### config.mk
export PLATFORM = ihp-sg13g2
export DESIGN_NAME = fft_twiddle_cmul
export DESIGN_NICKNAME = d
export VERILOG_FILES = /design/src/rtl/fft_twiddle_cmul.sv
export SDC_FILE = /design/constraint.sdc
export NUM_CORES = 2
export LEC_CHECK = 0
export BUFFER_PORTS_ARGS = -buffer_cell sg13g2_buf_1
export CAP_MARGIN = 20
export CELL_PAD_IN_SITES_DETAIL_PLACEMENT = 1
export CELL_PAD_IN_SITES_GLOBAL_PLACEMENT = 1
export CORE_ASPECT_RATIO = 2
export CORE_MARGIN = 20
export CORE_UTILIZATION = 46
export CTS_BUF_LIST = sg13g2_buf_4
export DETAILED_ROUTE_END_ITERATION = 8
export PLACE_DENSITY_LB_ADDON = 0.2
export SYNTH_ARGS = -nofsm -noshare
export SYNTH_HDL_FRONTEND = slang
export SYNTH_SLANG_ARGS = --single-unit
### constraint.sdc
create_clock -name clk -period 5.2 [get_ports clk]
set_input_delay 0 -clock clk [delete_from_list [all_inputs] [get_ports clk]]
set_output_delay 0 -clock clk [all_outputs]
set_load 0.1 [all_outputs]
### src/rtl/fft_twiddle_cmul.sv
// -----------------------------------------------------------------------------
// fft_twiddle_cmul
// Butterfly-side consumer of a 32-entry twiddle ROM pair. For every accepted
// sample it drives the ROM address, lines the ROM's one-cycle registered read
// up with the sample, and computes sample * W with round-half-up and
// saturation. Three register stages (S1 capture, S2 products, S3 sum/round)
// with valid/ready on both sides and full backpressure.
//
// Ports:
//   clk, rst_n            clock, asynchronous active-low reset
//   in_valid/in_ready     input handshake
//   in_re, in_im, in_last input sample (signed DW) and end-of-frame marker
//   tw_addr               twiddle ROM address (address of the sample on offer)
//   tw_re, tw_im          ROM read data, valid one cycle after tw_addr
//   out_valid/out_ready   output handshake
//   out_re, out_im        rounded, saturated product (signed DW)
//   out_last              in_last aligned with its product
//   sat_flag              sticky: some product saturated
//   frame_err             sticky: in_last seen away from the last address
// -----------------------------------------------------------------------------
module fft_twiddle_cmul #(
    parameter int DW       = 16,
    parameter int TW       = 16,
    parameter int TW_FRAC  = 8,
    parameter int TW_DEPTH = 28
) (
    input  logic          clk,
    input  logic          rst_n,
    input  logic          in_valid,
    output logic          in_ready,
    input  logic [DW-1:0] in_re,
    input  logic [DW-1:0] in_im,
    input  logic          in_last,
    output logic [4:0]    tw_addr,
    input  logic [TW-1:0] tw_re,
    input  logic [TW-1:0] tw_im,
    output logic          out_valid,
    input  logic          out_ready,
    output logic [DW-1:0] out_re,
    output logic [DW-1:0] out_im,
    output logic          out_last,
    output logic          sat_flag,
    output logic          frame_err
);

    localparam int PW = DW + TW;
    localparam int SW = PW + 1;
    localparam logic [4:0] LAST_ADDR = 5'(TW_DEPTH - 1);
    localparam logic signed [SW-1:0] RND = {{(SW-1){1'b0}}, 1'b1} << (TW_FRAC - 1);
    localparam logic signed [DW-1:0] MAX_DW = {1'b0, {(DW-1){1'b1}}};
    localparam logic signed [DW-1:0] MIN_DW = {1'b1, {(DW-1){1'b0}}};

    // Round half up, drop TW_FRAC bits, clamp to DW bits; MSB of result = saturated.
    function automatic logic [DW:0] round_sat(input logic signed [SW-1:0] x);
        logic signed [SW-1:0] r;
        r = (x + RND) >>> TW_FRAC;
        if (r > SW'(MAX_DW)) begin
            round_sat = {1'b1, MAX_DW};
        end else if (r < SW'(MIN_DW)) begin
            round_sat = {1'b1, MIN_DW};
        end else begin
            round_sat = {1'b0, r[DW-1:0]};
        end
    endfunction

    logic [4:0]              cnt_q, cnt_d;
    logic                    frame_err_q, frame_err_d;
    logic                    stall_s, en_s, accept_s;
    // S1
    logic                    v1_q, l1_q;
    logic signed [DW-1:0]    ar_q, ai_q;
    // twiddle alignment
    logic                    en_q;
    logic signed [TW-1:0]    wr_sav_q, wi_sav_q, wr_s, wi_s;
    // S2
    logic                    v2_q, l2_q;
    logic signed [PW-1:0]    p_rr_q, p_ii_q, p_ri_q, p_ir_q;
    // S3
    logic signed [SW-1:0]    re_full_s, im_full_s;
    logic [DW:0]             re_rs_s, im_rs_s;
    logic                    out_valid_q, out_last_q, sat_q;
    logic [DW-1:0]           out_re_q, out_im_q;

    assign stall_s   = out_valid_q & ~out_ready;
    assign en_s      = ~stall_s;
    assign accept_s  = in_valid & en_s;
    assign in_ready  = en_s;
    assign tw_addr   = cnt_q;
    assign out_valid = out_valid_q;
    assign out_last  = out_last_q;
    assign out_re    = out_re_q;
    assign out_im    = out_im_q;
    assign sat_flag  = sat_q;
    assign frame_err = frame_err_q;

    // Address counter next state and frame error detection.
    always_comb begin
        cnt_d       = cnt_q;
        frame_err_d = frame_err_q;
        if (accept_s) begin
            if (in_last) begin
                cnt_d = 5'd0;
                if (cnt_q != LAST_ADDR) begin
                    frame_err_d = 1'b1;
                end else begin
                    frame_err_d = frame_err_q;
                end
            end else if (cnt_q == LAST_ADDR) begin
                cnt_d = 5'd0;
            end else begin
                cnt_d = cnt_q + 5'd1;
            end
        end else begin
            cnt_d = cnt_q;
        end
    end

    // The ROM re-reads the held address while stalled, so after a stalled edge
    // its output belongs to the next sample; use the word saved before the stall.
    always_comb begin
        wr_s = wr_sav_q;
        wi_s = wi_sav_q;
        if (en_q) begin
            wr_s = tw_re;
            wi_s = tw_im;
        end else begin
            wr_s = wr_sav_q;
            wi_s = wi_sav_q;
        end
    end

    // S3 combinational: complex sums, rounding and saturation.
    always_comb begin
        re_full_s = SW'(p_rr_q) - SW'(p_ii_q);
        im_full_s = SW'(p_ri_q) + SW'(p_ir_q);
        re_rs_s   = round_sat(re_full_s);
        im_rs_s   = round_sat(im_full_s);
    end

    // Counter, sticky frame error and twiddle save register.
    always_ff @(posedge clk or negedge rst_n) begin
        if (!rst_n) begin
            cnt_q       <= 5'd0;
            frame_err_q <= 1'b0;
            en_q        <= 1'b1;
            wr_sav_q    <= '0;
            wi_sav_q    <= '0;
        end else begin
            cnt_q       <= cnt_d;
            frame_err_q <= frame_err_d;
            en_q        <= en_s;
            if (en_q) begin
                wr_sav_q <= tw_re;
                wi_sav_q <= tw_im;
            end
        end
    end

    // Pipeline stages S1..S3, all advancing together when not stalled.
    always_ff @(posedge clk or negedge rst_n) begin
        if (!rst_n) begin
            v1_q        <= 1'b0;
            l1_q        <= 1'b0;
            ar_q        <= '0;
            ai_q        <= '0;
            v2_q        <= 1'b0;
            l2_q        <= 1'b0;
            p_rr_q      <= '0;
            p_ii_q      <= '0;
            p_ri_q      <= '0;
            p_ir_q      <= '0;
            out_valid_q <= 1'b0;
            out_last_q  <= 1'b0;
            out_re_q    <= '0;
            out_im_q    <= '0;
            sat_q       <= 1'b0;
        end else if (en_s) begin
            v1_q        <= in_valid;
            l1_q        <= in_last;
            ar_q        <= in_re;
            ai_q        <= in_im;
            v2_q        <= v1_q;
            l2_q        <= l1_q;
            p_rr_q      <= PW'(ar_q) * PW'(wr_s);
            p_ii_q      <= PW'(ai_q) * PW'(wi_s);
            p_ri_q      <= PW'(ar_q) * PW'(wi_s);
            p_ir_q      <= PW'(ai_q) * PW'(wr_s);
            out_valid_q <= v2_q;
            out_last_q  <= l2_q;
            out_re_q    <= re_rs_s[DW-1:0];
            out_im_q    <= im_rs_s[DW-1:0];
            sat_q       <= sat_q | (v2_q & (re_rs_s[DW] | im_rs_s[DW]));
        end
    end

endmodule

=== Word-level counts from Yosys, hierarchy flattened ===
Index checks and enable logic that the tools add are counted.

* Register bits: 238
* Bits in latches: 0
* RAM bits: 0
* ROM bits: 0
* Output and inout bits: 42
* Logic and storage cells: 51
* Memories: 0

* $add $sub $neg: 5
* Multiply operators: 4
* Div/mod/pow operators: 0
* $lt $le $gt $ge: 4
* Eq/ne operators: 2
* Shifts and indexed selects: 0
* Mux-type cells: 8
* Bitwise operators: 7
* Reduce and logical (&&, ||, !) cells: 1

{| class="wikitable"
|+ Operator list
! operator !! count
|-
| multiplier 16 x 16 -> 32 bit || 4
|-
| 2-to-1 mux 17 bit || 4
|-
| adder 33 x 9 -> 33 bit (second input constant) || 2
|-
| greater-than comparator 25 x 16 -> 1 bit (second input constant) || 2
|-
| < comparator 25 x 16 -> 1 bit (second input constant) || 2
|-
| adder 32 x 32 -> 33 bit || 1
|-
| subtractor 32 x 32 -> 33 bit || 1
|-
| 2-to-1 mux 16 bit || 2
|-
| 2-to-1 mux 5 bit || 2
|-
| adder 5 x 1 -> 5 bit (second input constant) || 1
|-
| equality test 5 bit (second input constant) || 1
|-
| != test 5 bit (second input constant) || 1
|-
| bitwise AND 1 bit || 3
|-
| AND reduction 3 bit || 1
|-
| NOT 1 bit || 2
|-
| bitwise OR 1 bit || 2
|}

=== Logic depth before layout (Yosys ltp) ===
* Word-level depth: 8
* Mapped depth: 50
* Gate-level depth less buffers: 34

=== Worst setup path after synthesis ===
No wires, ideal clock.

* Path kind: register to register
* Start: register en_q
* End: register p_ii_q[29]
* Arrival: 4.721 ns
* Data required time: 5.072 ns
* Setup slack: 0.350 ns
* Stages on the path, launching flop included: 45
* Period minus slack after synthesis: 4.850 ns
* Cell sequence: dfrbpq_1 > buf_16 > buf_16 > buf_8 > mux2_1 > buf_4 > a221oi_1 > or3_1 > buf_2 > a21o_1 > and3_1 > buf_1 > or2_1 > buf_2 > xor2_1 > xnor2_1 > mux2_1 > or3_1 > (+9 left out) > buf_2 > a21o_2 > a21oi_2 > o21ai_1 > a21oi_2 > nand2b_2 > a221oi_1 > nor4_2 > o21ai_1 > a21oi_2 > o21ai_1 > a22oi_1 > o21ai_1 > buf_2 > nand3_1 > a21oi_2 > xnor2_1 > a21oi_1

* Longest elaborated chain between the ends: 2

{| class="wikitable"
|+ Ends and longest elaborated chain
! what !! line !! source
|-
| start, declared || 73 || <nowiki>logic en_q;</nowiki>
|-
| start signal, assigned || 151 || <nowiki>en_q <= en_s;</nowiki>
|-
| 2-to-1 mux 16 bit || 123 || <nowiki>if (en_q) begin</nowiki>
|-
| multiplier 16 x 16 -> 32 bit || 185 || <nowiki>p_ii_q <= PW'(ai_q) * PW'(wi_s);</nowiki>
|-
| end signal, assigned || 185 ||
|-
| end, declared || 77 || <nowiki>logic signed [PW-1:0] p_rr_q, p_ii_q, p_ri_q, p_ir_q;</nowiki>
|}

No other way between the ends.
A chain may end at the register's enable or synchronous reset.

=== Final worst setup path ===
* Start: register en_q
* End: register p_ii_q[31]

Same word-level chain as after synthesis.

==> flow_summary.json <==
{
  "outcome": "complete, but fails checks",
  "violations": "negative setup slack",
  "ys_warn_count": 1,
  "fillers": 21026,
  "cp.required_ns": 5.58,
  "syn_area_mm2": 0.120,
  "nWellTaps": 0,
  "ys_seq_area_frac": 0.0969,
  "place_inst": 12368,
  "wl_per_cell_um": 32.8,
  "cp.arrival_ns": 6.18,
  "synth.most_common_cell": "nand2_1",
  "drt_first_pass_iters": 5,
  "drv_fanout": 0,
  "cp-end-kind": "register",
  "cts_sinks": 238,
  "critPathLaunchType": "register",
  "core_mm2": 0.260,
  "synth_top_cell_by_area": "xnor2_1",
  "grt_pass1_wl_um": 605000,
  "clk_latency_ns": 0.56,
  "num_vias": 85982,
  "wl_metal2_um": 220000,
  "antenna_left": 0,
  "tightest_slew_ns": 0.623,
  "dieHeight_um": 763,
  "ys.flop_type": "dfrbpq_1",
  "slew_violations": 0,
  "drcViolationCount": 0,
  "synth_top_area_frac": 0.189,
  "grt_max_degree": 9,
  "r2r_start": "en_q",
  "synth.distinct_cells": 45,
  "cts_tree": "built",
  "period_share": 1.12,
  "drt_iter0_drc": 7839,
  "start_util": 0.464,
  "port_buffers": 110,
  "drt-vias-per-instance": 6.55,
  "nNetsFinal": 13169,
  "synth-seq-cells": 238,
  "wl_metal3_um": 131000,
  "setup_violations": 33,
  "cts_buffers": 54,
  "hpwl_um": 349000,
  "instances_no_fill": 13133,
  "die_w_um": 402,
  "ctsHtreeMaxLevel": 3,
  "synth_fp_nets": 11097,
  "max_slew_margin": 0.751,
  "min_from": "in_im[13]",
  "fin_crit_ns": 5.80,
  "yosys-top-cells-area": "xnor2_1, nand2_1, dfrbpq_1",
  "setup_ws_ns": -0.605,
  "min_path_type": "input pin to register",
  "gr-total-overflow": 0,
  "crit_slowest_cell": "xnor2_1",
  "setup_tns_ns": -12.25,
  "crit_type": "register to register",
  "place_area_mm2": 0.129,
  "synthesis.instances": 11028,
  "antenna_found_initial": 2,
  "clock_path_buffers": 3,
  "synthTopCellsByCount": "nand2_1, xnor2_1, o21ai_1",
  "grt_pass1_vias": 77919,
  "fin_worst_skew_ns": 0.0629,
  "startpoint": "en_q",
  "ios": 111,
  "num_rows": 190,
  "synthToLayoutAreaGrowth_pct": 14.5,
  "grtUsageTotal": 0.170,
  "dieArea_mm2": 0.307,
  "finish.utilization": 0.531,
  "syn_area_per_cell_um2": 10.9,
  "route.metal4.wl_um": 78900,
  "gp_congestion": 0.557,
  "drive_gt1_frac": 0.0685,
  "clkSlewWorstSetupHoldPaths_ns": 0.07,
  "fmax_mhz": 172,
  "final_cell_area_mm2": 0.138,
  "cts_root_buf": "buf_4",
  "hold_viol": 0,
  "rsz0062_at_grt": "true",
  "maxCapViolCount": 0,
  "routed_wl_um": 431000,
  "critPathMaxFanout": 4,
  "max_stage_delay_ns": 0.27
}
## sequential cells by signal (all words and copies together) (netlist names), 16 cells and up
register,count
ar_q,16
p_rr_q,32
p_ii_q,32
wr_sav_q,16
out_re,16
out_im,16
ai_q,16
p_ri_q,32
wi_sav_q,16
p_ir_q,32
## final cells by class
class,instances,area (µm²),share of cell area
Multi-Input combinational cell,9099,94400,0.685
Timing Repair Buffer,3404,28800,0.209
Clock inverter,31,245,0.00178
Inverter,303,1800,0.0131
Clock buffer,57,827,0.00600
Sequential cell,238,11700,0.0847
Antenna cell,1,5.44,0.0000395
## what timing repair did
item                                    4_1_cts  5_1_grt
gates resized for setup                     273      182
gates cloned                                  0        0
endpoints found under the setup margin       28       83
hold endpoints to repair                     65        2
hold buffers                                 68        2
pin swaps                                   335      308
setup buffers                               415      321
## worst max-delay path, delay by kind of cell (launching register included)
family          cells  cell delay, ns
xor+xnor            4            0.74
mux                 1            0.24
compound gates     20            2.39
buf+inv            11            1.19
simple gates        7            0.85
flops               1            0.22
## final timing paths
kind	endpoint	slack [ns]	cells after the start
hold reg to reg	p_ii_q[1]	0.29	2
setup / recovery	p_ii_q[31]	-0.60	43
setup reg to reg	p_ii_q[31]	-0.60	43
hold / removal	ai_q[13]	0.06	4
min in group asynchronous	p_rr_q[12]	0.16	1
max in group asynchronous	p_ir_q[21]	3.81	6
## stage by stage
stage	setup slack, ns	hold WS, ns
5_1_grt	-0.943	-0.0106
6_report	-0.605	0.0576
3_5_place_dp	-0.616	0.168
2_1_floorplan	0.350	0.0956
3_3_place_gp	-0.460	0.168
4_1_cts	-0.191	0.000602
## layout by cell type, fill, tap and decap left out, types with 216 or more instances in the layout
cell type  count
or2_1        228
dfrbpq_1     234
xnor2_1     1563
nand3_1      262
nor2_1       817
nand2b_1     263
and2_1       363
buf_1       2760
a21oi_1      637
xor2_1       549
nand2_1     1713
a21o_1       235
inv_1        302
buf_2        377
o21ai_1     1156
a22oi_1      216
## logic make-up after synthesis
| group | after synthesis | share of synthesized area |
|---|---|---|
| AOI/OAI and AO/OA | 2542 | 0.213 |
| and+or+nand+nor | 4395 | 0.303 |
| muxes | 50 | 0.00754 |
| DFF | 238 | 0.0969 |
| buffers and inverters | 1691 | 0.125 |
| xor gates and xnor gates | 2112 | 0.255 |
## routing by layer
layer | up-vias | share of wire | track usage
Metal5 | - | 0.0014 | 0
Metal4 | 123 | 0.18 | 0.0739
Metal3 | 5759 | 0.30 | 0.184
Metal2 | 39814 | 0.51 | 0.457
Metal1 | 40286 | - | -
Power is not shown: default switching activity piles up to over one toggle a cycle in this logic, so the estimate is an artifact.
